==> config.mk <==
export PLATFORM = ihp-sg13g2
export DESIGN_NAME = e603_subsys_axi_ost_limiter
export DESIGN_NICKNAME = d
export VERILOG_FILES = /design/src/rtl/e603_subsys_axi_ost_limiter.sv
export SDC_FILE = /design/constraint.sdc
export NUM_CORES = 1
export LEC_CHECK = 0
export BUFFER_PORTS_ARGS = -buffer_cell sg13g2_buf_2
export CORE_AREA = 18 18 151 154
export DETAILED_ROUTE_END_ITERATION = 8
export DIE_AREA = 0 0 169 172
export GPL_TIMING_DRIVEN = 0
export PLACE_DENSITY = 0.67
export SYNTH_ARGS = -nofsm -noshare
export SYNTH_HDL_FRONTEND = slang
export SYNTH_SLANG_ARGS = --single-unit
export TNS_END_PERCENT = 5
==> constraint.sdc <==
create_clock -name clk -period 2.82 [get_ports clk]
set_input_delay 0.141 -clock clk [delete_from_list [all_inputs] [get_ports clk]]
set_output_delay 0.141 -clock clk [all_outputs]
set_load 0.005 [all_outputs]
==> src/rtl/e603_subsys_axi_ost_limiter.sv <==
// e603_subsys_axi_ost_limiter
// Caps the number of outstanding AXI4 read and write bursts heading to the
// async bridge. All payloads and the W/R/B channels pass straight through;
// only AR and AW valid/ready are gated. The gates look only at the registered
// counts, so a slot freed by a response in cycle N can be reused in cycle N+1.
// Optional feature: define E603_AXI_OST_ERR_EN to get a sticky ost_err flag
// that sets on any response arriving with a zero count (underflow).
//
// Handshake semantics: a transfer happens on a cycle where valid and ready
// are both high at the rising edge of clk. Valid never depends on ready here,
// except that both are forced low together while the channel is full.
module e603_subsys_axi_ost_limiter #(
  parameter int AW     = 32,
  parameter int DW     = 32,
  parameter int ID_W   = 4,
  parameter int USR_W  = 4,
  parameter int MW     = 4,
  parameter int RD_OST = 4,
  parameter int WR_OST = 4
) (
  input  logic              clk,
  input  logic              rst,
  // upstream AR
  input  logic [AW-1:0]     i_axi_araddr,
  input  logic [ID_W-1:0]   i_axi_arid,
  input  logic [7:0]        i_axi_arlen,
  input  logic [2:0]        i_axi_arsize,
  input  logic [1:0]        i_axi_arburst,
  input  logic              i_axi_arlock,
  input  logic [3:0]        i_axi_arcache,
  input  logic [2:0]        i_axi_arprot,
  input  logic [3:0]        i_axi_arqos,
  input  logic [USR_W-1:0]  i_axi_aruser,
  input  logic              i_axi_arvalid,
  output logic              i_axi_arready,
  // upstream AW
  input  logic [AW-1:0]     i_axi_awaddr,
  input  logic [ID_W-1:0]   i_axi_awid,
  input  logic [7:0]        i_axi_awlen,
  input  logic [2:0]        i_axi_awsize,
  input  logic [1:0]        i_axi_awburst,
  input  logic              i_axi_awlock,
  input  logic [3:0]        i_axi_awcache,
  input  logic [2:0]        i_axi_awprot,
  input  logic [3:0]        i_axi_awqos,
  input  logic [USR_W-1:0]  i_axi_awuser,
  input  logic              i_axi_awvalid,
  output logic              i_axi_awready,
  // upstream W
  input  logic [DW-1:0]     i_axi_wdata,
  input  logic [MW-1:0]     i_axi_wstrb,
  input  logic              i_axi_wlast,
  input  logic [USR_W-1:0]  i_axi_wuser,
  input  logic              i_axi_wvalid,
  output logic              i_axi_wready,
  // downstream AR
  output logic [AW-1:0]     o_axi_araddr,
  output logic [ID_W-1:0]   o_axi_arid,
  output logic [7:0]        o_axi_arlen,
  output logic [2:0]        o_axi_arsize,
  output logic [1:0]        o_axi_arburst,
  output logic              o_axi_arlock,
  output logic [3:0]        o_axi_arcache,
  output logic [2:0]        o_axi_arprot,
  output logic [3:0]        o_axi_arqos,
  output logic [USR_W-1:0]  o_axi_aruser,
  output logic              o_axi_arvalid,
  input  logic              o_axi_arready,
  // downstream AW
  output logic [AW-1:0]     o_axi_awaddr,
  output logic [ID_W-1:0]   o_axi_awid,
  output logic [7:0]        o_axi_awlen,
  output logic [2:0]        o_axi_awsize,
  output logic [1:0]        o_axi_awburst,
  output logic              o_axi_awlock,
  output logic [3:0]        o_axi_awcache,
  output logic [2:0]        o_axi_awprot,
  output logic [3:0]        o_axi_awqos,
  output logic [USR_W-1:0]  o_axi_awuser,
  output logic              o_axi_awvalid,
  input  logic              o_axi_awready,
  // downstream W
  output logic [DW-1:0]     o_axi_wdata,
  output logic [MW-1:0]     o_axi_wstrb,
  output logic              o_axi_wlast,
  output logic [USR_W-1:0]  o_axi_wuser,
  output logic              o_axi_wvalid,
  input  logic              o_axi_wready,
  // downstream R/B (responses from the bridge)
  input  logic [ID_W-1:0]   o_axi_rid,
  input  logic [DW-1:0]     o_axi_rdata,
  input  logic [1:0]        o_axi_rresp,
  input  logic              o_axi_rlast,
  input  logic [USR_W-1:0]  o_axi_ruser,
  input  logic              o_axi_rvalid,
  output logic              o_axi_rready,
  input  logic [ID_W-1:0]   o_axi_bid,
  input  logic [1:0]        o_axi_bresp,
  input  logic [USR_W-1:0]  o_axi_buser,
  input  logic              o_axi_bvalid,
  output logic              o_axi_bready,
  // upstream R/B
  output logic [ID_W-1:0]   i_axi_rid,
  output logic [DW-1:0]     i_axi_rdata,
  output logic [1:0]        i_axi_rresp,
  output logic              i_axi_rlast,
  output logic [USR_W-1:0]  i_axi_ruser,
  output logic              i_axi_rvalid,
  input  logic              i_axi_rready,
  output logic [ID_W-1:0]   i_axi_bid,
  output logic [1:0]        i_axi_bresp,
  output logic [USR_W-1:0]  i_axi_buser,
  output logic              i_axi_bvalid,
  input  logic              i_axi_bready,
  // status
  output logic [7:0]        rd_ost_cnt,
  output logic [7:0]        wr_ost_cnt,
  output logic              idle,
  output logic              ost_err
);

  localparam logic [7:0] RD_MAX = 8'(RD_OST);
  localparam logic [7:0] WR_MAX = 8'(WR_OST);

  logic rd_full, wr_full;
  logic rd_inc, rd_dec, wr_inc, wr_dec;

  // Payload and W/R/B pass-through: pure wires, no reset, no latency.
  assign o_axi_araddr  = i_axi_araddr;
  assign o_axi_arid    = i_axi_arid;
  assign o_axi_arlen   = i_axi_arlen;
  assign o_axi_arsize  = i_axi_arsize;
  assign o_axi_arburst = i_axi_arburst;
  assign o_axi_arlock  = i_axi_arlock;
  assign o_axi_arcache = i_axi_arcache;
  assign o_axi_arprot  = i_axi_arprot;
  assign o_axi_arqos   = i_axi_arqos;
  assign o_axi_aruser  = i_axi_aruser;
  assign o_axi_awaddr  = i_axi_awaddr;
  assign o_axi_awid    = i_axi_awid;
  assign o_axi_awlen   = i_axi_awlen;
  assign o_axi_awsize  = i_axi_awsize;
  assign o_axi_awburst = i_axi_awburst;
  assign o_axi_awlock  = i_axi_awlock;
  assign o_axi_awcache = i_axi_awcache;
  assign o_axi_awprot  = i_axi_awprot;
  assign o_axi_awqos   = i_axi_awqos;
  assign o_axi_awuser  = i_axi_awuser;
  assign o_axi_wdata   = i_axi_wdata;
  assign o_axi_wstrb   = i_axi_wstrb;
  assign o_axi_wlast   = i_axi_wlast;
  assign o_axi_wuser   = i_axi_wuser;
  assign o_axi_wvalid  = i_axi_wvalid;
  assign i_axi_wready  = o_axi_wready;
  assign i_axi_rid     = o_axi_rid;
  assign i_axi_rdata   = o_axi_rdata;
  assign i_axi_rresp   = o_axi_rresp;
  assign i_axi_rlast   = o_axi_rlast;
  assign i_axi_ruser   = o_axi_ruser;
  assign i_axi_rvalid  = o_axi_rvalid;
  assign o_axi_rready  = i_axi_rready;
  assign i_axi_bid     = o_axi_bid;
  assign i_axi_bresp   = o_axi_bresp;
  assign i_axi_buser   = o_axi_buser;
  assign i_axi_bvalid  = o_axi_bvalid;
  assign o_axi_bready  = i_axi_bready;

  // Gates are driven from registered counts only (no path from R/B).
  assign rd_full       = (rd_ost_cnt == RD_MAX);
  assign wr_full       = (wr_ost_cnt == WR_MAX);
  assign o_axi_arvalid = i_axi_arvalid & ~rd_full;
  assign i_axi_arready = o_axi_arready & ~rd_full;
  assign o_axi_awvalid = i_axi_awvalid & ~wr_full;
  assign i_axi_awready = o_axi_awready & ~wr_full;

  assign rd_inc = o_axi_arvalid & o_axi_arready;
  assign rd_dec = i_axi_rvalid & i_axi_rready & i_axi_rlast;
  assign wr_inc = o_axi_awvalid & o_axi_awready;
  assign wr_dec = i_axi_bvalid & i_axi_bready;

  assign idle = (rd_ost_cnt == 8'd0) & (wr_ost_cnt == 8'd0);

  // Read outstanding counter: +1 on AR, -1 on rlast, saturates at 0.
  always_ff @(posedge clk) begin
    if (rst) begin
      rd_ost_cnt <= 8'd0;
    end else if (rd_inc && !rd_dec) begin
      rd_ost_cnt <= rd_ost_cnt + 8'd1;
    end else if (rd_dec && !rd_inc && rd_ost_cnt != 8'd0) begin
      rd_ost_cnt <= rd_ost_cnt - 8'd1;
    end
  end

  // Write outstanding counter: +1 on AW, -1 on B, saturates at 0.
  always_ff @(posedge clk) begin
    if (rst) begin
      wr_ost_cnt <= 8'd0;
    end else if (wr_inc && !wr_dec) begin
      wr_ost_cnt <= wr_ost_cnt + 8'd1;
    end else if (wr_dec && !wr_inc && wr_ost_cnt != 8'd0) begin
      wr_ost_cnt <= wr_ost_cnt - 8'd1;
    end
  end

`ifdef E603_AXI_OST_ERR_EN
  // A lone response with nothing outstanding is an underflow. A response
  // that coincides with a new request leaves the count alone and is not one.
  logic rd_unf, wr_unf;
  assign rd_unf = rd_dec & ~rd_inc & (rd_ost_cnt == 8'd0);
  assign wr_unf = wr_dec & ~wr_inc & (wr_ost_cnt == 8'd0);

  // Sticky underflow flag, cleared only by reset.
  always_ff @(posedge clk) begin
    if (rst) begin
      ost_err <= 1'b0;
    end else if (rd_unf || wr_unf) begin
      ost_err <= 1'b1;
    end
  end
`else
  assign ost_err = 1'b0;
`endif

endmodule

==> run metrics, run 1 <==
Initial Util 0.220; reg-to-reg slack, setup 1320 ps; r2r worst-path depth 8; vias 2848; final core occ 0.368; Clock Path Buffers 2; Final min period 1500 ps; clock-pin transition on the worst setup and hold timing paths 40 ps; HP Class input pin to flop; post-synth top area cell buf_1; Core Region 17500 um^2; Crit Reg-Reg Startpoint rd_ost_cnt[0]; max-fanout violation count 0; HP Start rst; number of CTS-inserted buffers 5; skew final 2.19 ps; Crit. End Element flop; Post-CTS Resized 0; Clk Latency, worst-skew pair 180 ps; layer with the highest usage Metal2; Sink Count 16; Yosys reg bits 16; antenna cells 0; ranking of synthesized cells by area buf_1 44%, dfrbpq_1 20%, xnor2_1 4.1%; # setup viols final 0; Worst Setup Start Kind flop; Least-Margin Pin Slew 406 ps; Routed WL 19.5 mm; worst vdd ir 2.74 mV; WP data arrival 1570 ps; num ports 488; Worst Hold Endpoint rd_ost_cnt[6]; sequential area share after synthesis 0.203; Synth cell types 32; layout cell share with drive strength beyond 1 0.408; post-route ant nets 0; pin count of the biggest net entering global routing 9; Pre-Repair DR Iteration Count 4; postcts setup bufs 0; RSZ-0062 raised after global routing false; slew margin rel. 0.838; area grow syn2layout 67.2%; die area 29100 um^2; drt wl/cell 29.0 um; Top FF cell, synth dfrbpq_1; fill count 1197; Min Hold Slack 237 ps; Reg-to-Reg End rd_ost_cnt[7]; Post-route DRC 0; die width 169 um; Site Rows 35; GRT overflow 0; Metal4 Use GR 0; Metal2 track utilization from global routing 0.193; post-route clock period utilization 0.531; critical path class flop to flop; final hold vios 0; Mapped Cells 385; initial antenna violation count 0; hold buffers post-CTS 0; CTS root buf buf_4; YS warnings 1; leakage 729 nW; Port Buffers 261; placer congestion estimate 0.613; num tapcells 0; power per cell area 165 nW/um^2; most common cell after layout, fill and taps aside buf_2; max-slew violation count 0; CTS tree built; via density per instance 4.24; HPWL Detailed 18.1 mm; # Max-Cap Violations 0; status completed; placed cell count 667; final non-filler cell total 672; grt Metal3 use 0.136; Worst Hold Depth 4; fmax 667 MHz; CP Data Required Time 2890 ps; Syn Area/Cell 10.0 um^2; Die Ht 172 um; share of the synthesized area in the top cell type 0.436; wire length of the first global-routing pass 25.4 mm; setup TNS 0 ps; total track usage 0.0805; CP max FO 8; CTS H-tree lvls 2; most frequent cells in the layout 261 x buf_2, 238 x buf_1, 20 x nor2_1; NumNets Final 910; vias in the first global route 2991; post-synthesis instance area 3860 um^2; initial DRC count 144
==> report_power, final <==
part	internal, mW	switching [mW]
sequential	0.373	0.0475
combinational	0.276	0.247
clock	0.0650	0.0554
total	0.714	0.350
==> worst max-delay path: stages (launching register included) <==
cell	delay, ps
dfrbpq_1	190
buf_8	80
buf_1	130
nor3_2	140
nand3_1	270
nand2_2	130
o21ai_1	120
mux2_1	170
mux2_1	150
==> synthesized netlist by cell type, types with 3 or more instances <==
cell type,n
a21oi_1,5
inv_1,5
nand3b_1,3
xnor2_1,11
nand3_1,12
and2_1,9
and3_1,4
mux2_1,5
dfrbpq_1,16
nor2_1,20
a22oi_1,7
nor2b_1,3
o21ai_1,12
a21o_1,3
buf_1,232
nor3_1,4
nand2_1,15
==> layout make-up <==
| cell class | instances | area, um^2 | share of cell area |
|---|---|---|---|
| Inverter | 5 | 27.2 | 0.00422 |
| Buffer | 234 | 1720 | 0.267 |
| Sequential cell | 16 | 784 | 0.121 |
| Clock buffer | 5 | 72.6 | 0.0112 |
| Multi-Input combinational cell | 128 | 1310 | 0.204 |
| Timing Repair Buffer | 267 | 2410 | 0.374 |
| Tie cell | 17 | 123 | 0.0191 |
==> logic make-up (layout without fill, tap and decap cells) <==
kind of cell	Yosys count	in the layout	share of synthesized area
buf+inv	239	511	0.453
simple gates	85	85	0.206
compound gates	27	27	0.0695
flops	16	16	0.203
xor+xnor	11	11	0.0414
mux	5	5	0.0235
other cells	2	17	0.00376
==> worst max-delay path by stage <==
stage,startpoint,endpoint,slack (ps),cells after the start
finish,rd_ost_cnt[0],rd_ost_cnt[7],1320,8
global route,wr_ost_cnt[5],wr_ost_cnt[2],1140,6
CTS,rd_ost_cnt[0],rd_ost_cnt[7],1330,8
detailed placement,rd_ost_cnt[0],rd_ost_cnt[7],1330,8
global placement,wr_ost_cnt[0],wr_ost_cnt[2],1350,6
floorplan,rd_ost_cnt[3],rd_ost_cnt[5],1600,6
==> through the flow <==
| stage | total power [mW] | setup slack [ps] | area, um^2 |
|---|---|---|---|
| 6_report | 1.07 | 1320 | 6450 |
| 5_1_grt | 1.14 | 1140 | 6450 |
| 4_1_cts | 1.08 | 1330 | 6450 |
| 3_5_place_dp | 0.947 | 1330 | 6380 |
| 3_3_place_gp | 0.944 | 1350 | 6340 |
| 2_1_floorplan | 0.696 | 1600 | 3970 |
==> metal layers <==
layer	wire length (um)	up-vias	share of wire
Metal3	8860	21	0.45
Metal1	-	1571	-
Metal2	10500	1256	0.54
Metal4	144	0	0.0074
Metal5	0	-	0
==> state kept, by name (all words and copies together), names as in the netlist <==
register	cells
wr_ost_cnt	8
rd_ost_cnt	8
(Power assumes the default switching activity.)
==> run 2: changes to the inputs <==
CORE_AREA = 18 18 149 152   (was 18 18 151 154)
DIE_AREA = 0 0 167 170   (was 0 0 169 172)
PLACE_DENSITY = 0.71   (was 0.67)
clock period = 1.3 ns   (was 2.82 ns; I/O delays follow)
==> run 2 against run 1 <==
Sequential share of layout area is 0.31 points lower. Clock power is 110% higher. Critical endpoint is now wr_ost_cnt[2]. Combinational power is 150% higher. Total power is 130% higher. Largest cell class unchanged. Maximum frequency is 18% higher.
==> run metrics, run 2 (same netlist as run 1, synthesis figures left out) <==
Min Hold Slack 166 ps (-70.6 ps); Worst Setup Start Kind flop; critical path class flop to flop; Site Rows 35 (unchanged); # setup viols final 0 (unchanged); HP Start rst; pin count of the biggest net entering global routing 9 (unchanged); slew margin rel. 0.903 (+0.0649); placer congestion estimate 0.644 (+5.1%); Core Region 17300 um^2 (-1.4%); layout cell share with drive strength beyond 1 0.418 (+0.0104); Crit. End Element flop; fmax 786 MHz (+18%); number of CTS-inserted buffers 5 (unchanged); most frequent cells in the layout 265 x buf_2, 255 x buf_1, 20 x nor2_1; setup TNS 0 ps (unchanged); total track usage 0.0822 (+0.00172); r2r worst-path depth 7 (-1); Pre-Repair DR Iteration Count 4 (unchanged); worst vdd ir 5.15 mV (+88%); RSZ-0062 raised after global routing true; NetSw 0.802 mW (+130%); final hold vios 0 (unchanged); Initial Util 0.224 (+0.00324); power per cell area 367 nW/um^2 (+120%); vias 2993 (+5.1%); sequential share of power 0.369 (-0.026); final core occ 0.390 (+0.0215); status completed; WP data arrival 1340 ps (-230 ps); Top Registers rd_ost_cnt x8, wr_ost_cnt x8; clock-pin transition on the worst setup and hold timing paths 40 ps (about the same); Gate power share 0.527 (+0.035); final non-filler cell total 696 (+3.6%); drt wl/cell 27.8 um (-4.2%); Worst Hold Endpoint rd_ost_cnt[6]; CTS tree built; leakage 705 nW (-3.3%); Clk Latency, worst-skew pair 180 ps (about the same); Port Buffers 261 (unchanged); Reg-to-Reg End wr_ost_cnt[2]; HP Class input pin to flop; # Max-Cap Violations 0 (unchanged); post-route clock period utilization 0.978 (+0.447); clock power share 0.104 (-0.010); Sink Count 16 (unchanged); max-slew violation count 0 (unchanged); NumNets Final 934 (+2.6%); via density per instance 4.30 (+1.5%); Final min period 1270 ps (-227 ps); placed cell count 667 (unchanged); initial DRC count 159 (+10%); area grow syn2layout 74.3%; skew final 2.66 ps (+0.467 ps); Post-route DRC 0 (unchanged); initial antenna violation count 0 (unchanged); switching share of power 0.325 (-0.00413); most common cell after layout, fill and taps aside buf_2; die width 167 um (-1.2%); GRT overflow 0 (unchanged); vias in the first global route 3150 (+5.3%); Die Ht 170 um (-1.2%); reg-to-reg slack, setup 30 ps (-1290 ps); Crit Reg-Reg Startpoint wr_ost_cnt[4]; die area 28400 um^2 (-2.3%); wire length of the first global-routing pass 25.5 mm (+0.65%); antenna cells 0 (unchanged); Overall Power 2.47 mW (+130%); CTS root buf buf_4; CTS H-tree lvls 2 (unchanged); num tapcells 0 (unchanged); post-route ant nets 0 (unchanged); CP max FO 5 (-3); HPWL Detailed 17.7 mm (-2.5%); num ports 488 (unchanged); Clock Path Buffers 2 (unchanged); Routed WL 19.3 mm (-0.75%); Worst Hold Depth 4 (unchanged); CP Data Required Time 1370 ps (-1520 ps); Internal Power 1.67 mW (+130%); max-fanout violation count 0 (unchanged); Least-Margin Pin Slew 244 ps (-163 ps)
==> run 2: cell count changes in the layout (fill, tap and decap cells not counted), moves of 4 or more <==
| cell | before | now |
|---|---|---|
| buf_1 | 238 | 255 |
| dfrbpq_1 | 16 | 9 |
| dfrbpq_2 | 0 | 7 |
| buf_2 | 261 | 265 |
==> run 2: power by group through the flow <==
stage,logic (mW),clock network [mW],registers (mW)
after floorplan,0.609,0,0.901
after global placement,1.11,0,0.925
after detailed placement,1.12,0,0.922
after CTS,1.15,0.270,0.918
after global routing,1.42,0.289,0.925
final,1.30,0.257,0.912
==> run 2: how the worst max path moves through the flow <==
stage | startpoint | end | slack [ps] | depth (start not counted)
3_3_place_gp | wr_ost_cnt[5] | wr_ost_cnt[2] | -120 | 6
4_1_cts | wr_ost_cnt[1] | wr_ost_cnt[2] | 8 | 7
2_1_floorplan | rd_ost_cnt[3] | rd_ost_cnt[5] | 80 | 6
6_report | wr_ost_cnt[4] | wr_ost_cnt[2] | 30 | 7
5_1_grt | wr_ost_cnt[4] | wr_ost_cnt[7] | -70 | 7
3_5_place_dp | rd_ost_cnt[0] | rd_ost_cnt[7] | -210 | 8
==> run 2: final cells by class <==
type | count | area, um^2
fillers | 1138 | 10500
repair buffers | 291 | 2650
plain buffers | 234 | 1720
multi-input cells | 128 | 1340
flip-flops and latches | 16 | 797
tie cells | 17 | 123
clock buffers | 5 | 72.6
inverters | 5 | 27.2
==> run 2: timing repair <==
item,CTS,global route
pin swaps,5,9
setup buffers,7,17
endpoints found under the setup margin,14,17
hold buffers,0,0
gates resized for setup,4,18
==> run 2: metal layers <==
layer	GRT usage	routed length (um)	vias up
Metal1	-	-	1620
Metal2	0.197	10200	1334
Metal5	0	0	-
Metal3	0.138	8910	39
Metal4	0.00164	196	0
==> run 2: critical path, stage by stage, from the launching register on <==
cell      delay [ps]
dfrbpq_2         200
nor4_2           250
a22oi_1          130
o21ai_1          170
buf_1            130
nand2_2           60
nand2_1           60
mux2_1           150
==> run 2: stage by stage <==
stage	area, um^2	setup WS (ps)
2_1_floorplan	3970	84.2
3_3_place_gp	6340	-119
3_5_place_dp	6380	-211
4_1_cts	6520	7.79
5_1_grt	6730	-66.7
6_report	6730	28.0
==> run 3: changes to the inputs <==
==> constraint.sdc (replaced) <==
create_clock -name clk -period 1.3 [get_ports clk]
set_input_delay 0 -clock clk [delete_from_list [all_inputs] [get_ports clk]]
set_output_delay 0 -clock clk [all_outputs]
set_load 0.005 [all_outputs]
==> run 3 against run 2 <==
Cell count increased by 0.29%. Core utilization hardly changed. Hold slack got worse by 63 ps. First-iteration DRC count fell by 3.8%. Critical path depth did not move. Non-clock buffer count is 2 higher. Register-to-register slack hardly changed. Sequential power barely moved. Total power rose by 0.47%. Sequential share of layout area about the same. Combinational power barely moved. Largest power group unchanged.
==> run metrics, run 3 (same netlist as run 1, synthesis figures left out) <==
num tapcells 0 (unchanged); Port Buffers 261 (unchanged); most frequent cells in the layout 264 x buf_2, 259 x buf_1, 20 x nor2_1; fmax 780 MHz (-0.77%); placed cell count 667 (unchanged); Initial Util 0.224 (unchanged); fill count 1138 (unchanged); Metal2 WL 10.3 mm (+0.63%); Crit Reg-Reg Startpoint wr_ost_cnt[4]; Metal4 WL 189 um (-3.6%); skew final 2.89 ps (+0.230 ps); post-route clock period utilization 0.986 (+0.00759); Clk Latency, worst-skew pair 180 ps (about the same); CP max FO 5 (unchanged); crit path launch wr_ost_cnt[4]; Final min period 1280 ps (+9.87 ps); hold buffers post-CTS 0 (unchanged); max-fanout violation count 0 (unchanged); HP Class input pin to flop; CTS tree built; Gate power share 0.529 (+0.002); cell family with the largest share of critical-path delay simple AND/OR/NAND/NOR gates; Reg-to-Reg End wr_ost_cnt[2]; Post-route DRC 0 (unchanged); sequential share of power 0.368 (about the same); Multi-input gate area 1340 um^2 (unchanged); Metal3 wire length 8.90 mm (-0.11%); CTS root buf buf_4; power per cell area 368 nW/um^2 (+0.36%); # Max-Cap Violations 0 (unchanged); total track usage 0.0822 (unchanged); Buf/Inv on CP 1 (unchanged); status completed; Die Ht 170 um (unchanged); post-route ant nets 0 (unchanged); die area 28400 um^2 (unchanged); slew margin rel. 0.901 (-0.00211); number of CTS-inserted buffers 5 (unchanged); initial antenna violation count 0 (unchanged); Clock Path Buffers 2 (unchanged); worst vdd ir 5.21 mV (+1.1%); vias in the first global route 3149 (-0.032%); Crit. path cell count 7 (unchanged); clock-pin transition on the worst setup and hold timing paths 40 ps (about the same); Top Registers rd_ost_cnt x8, wr_ost_cnt x8; area grow syn2layout 74.5%; NetSw 0.808 mW (+0.77%); Worst Setup Start Kind flop; Core Region 17300 um^2 (unchanged); initial DRC count 153 (-3.8%); GRT overflow 0 (unchanged); antenna cells 0 (unchanged); switching share of power 0.326 (+0.000969); placer congestion estimate 0.644 (unchanged); Largest stage delay, worst path 250 ps (about the same); WP data arrival 1350 ps (about the same); most common cell after layout, fill and taps aside buf_2; pin count of the biggest net entering global routing 9 (unchanged); CP Cell Sequence nor4_2 -> a22oi_1 -> o21ai_1 -> buf_1 -> nand2_2 -> nand2_1 -> mux2_1; via density per instance 4.30 (about the same); layout cell share with drive strength beyond 1 0.415 (-0.00263); reg-to-reg slack, setup 20 ps (about the same); Pre-Repair DR Iteration Count 4 (unchanged); # setup viols final 0 (unchanged); Internal Power 1.67 mW (+0.33%); clock power share 0.104 (about the same); Least-Margin Pin Slew 249 ps (+5.28 ps); setup TNS 0 ps (unchanged); Crit. End Element flop; Site Rows 35 (unchanged); max-slew violation count 0 (unchanged); vias 3003 (+0.33%); Critical Path End wr_ost_cnt[2]; die width 167 um (unchanged); CP Data Required Time 1370 ps (about the same); num ports 488 (unchanged); wire length of the first global-routing pass 25.5 mm (about the same); drt wl/cell 27.8 um (about the same); final hold vios 0 (unchanged); Crit-path slowest cell nor4_2; final non-filler cell total 698 (+0.29%); r2r worst-path depth 7 (unchanged); Routed WL 19.4 mm (+0.24%); Seq. cell area 798 um^2 (+0.23%); critical path class flop to flop; CTS H-tree lvls 2 (unchanged); HPWL Detailed 17.7 mm (unchanged); Sink Count 16 (unchanged); leakage 704 nW (about the same); RSZ-0062 raised after global routing true; NumNets Final 936 (+0.21%)
==> run 3: changes by cell type in the layout (fill, tap and decap cells not counted), sizes merged <==
| cell | previous run | this run |
|---|---|---|
| buf | 529 | 531 |
==> run 3: cell type report <==
type	count	area share
Tie cell	17	0.0183
Clock buffer	5	0.0108
Inverter	5	0.00404
Buffer	233	0.252
Sequential cell	16	0.118
Multi-Input combinational cell	128	0.198
Timing Repair Buffer	294	0.398
==> run 3: layer usage <==
metal,up-vias,share of wire,GRT usage
Metal5,-,0,0
Metal2,1344,0.53,0.197
Metal1,1623,-,-
Metal3,36,0.46,0.138
Metal4,0,0.0097,0.00164
==> run 3: worst register-to-register path, stage delays in order, from the launching register on <==
cell,delay (ps)
dfrbpq_2,200
nor4_2,260
a22oi_1,130
o21ai_1,180
buf_1,130
nand2_2,60
nand2_1,60
mux2_1,150
==> run 3: metrics by stage <==
step	worst slack [ps]	utilization	area [um^2]	hold slack (ps)	total power, mW
floorplan	84.2	-	3970	53.5	1.51
global placement	-119	0.367	6340	116	2.03
detailed placement	-211	0.369	6380	116	2.04
CTS	7.79	0.377	6520	85.4	2.33
global route	-67.5	0.390	6740	100	2.65
finish	18.1	0.390	6740	103	2.48
==> run 3: worst min-delay path by stage <==
| stage | start | end | cells after the start |
|---|---|---|---|
| final | rst | rd_ost_cnt[6] | 4 |
| after global routing | rst | rd_ost_cnt[6] | 4 |
| after CTS | rst | rd_ost_cnt[6] | 4 |
| after detailed placement | o_axi_rdata[9] | i_axi_rdata[9] | 2 |
| after global placement | i_axi_wuser[0] | o_axi_wuser[0] | 2 |
| after floorplan | o_axi_bid[0] | i_axi_bid[0] | 1 |
==> run 3: power groups by stage <==
stage	clock network [mW]	registers (mW)	logic, mW
floorplan	0	0.901	0.609
global placement	0	0.925	1.11
detailed placement	0	0.922	1.12
CTS	0.270	0.918	1.15
global route	0.289	0.928	1.43
finish	0.257	0.913	1.31
==> run 3: repair_timing <==
item                                    CTS  global route
endpoints found under the setup margin   13            17
setup buffers                             7            20
gates resized for setup                   4            20
pin swaps                                 5             9
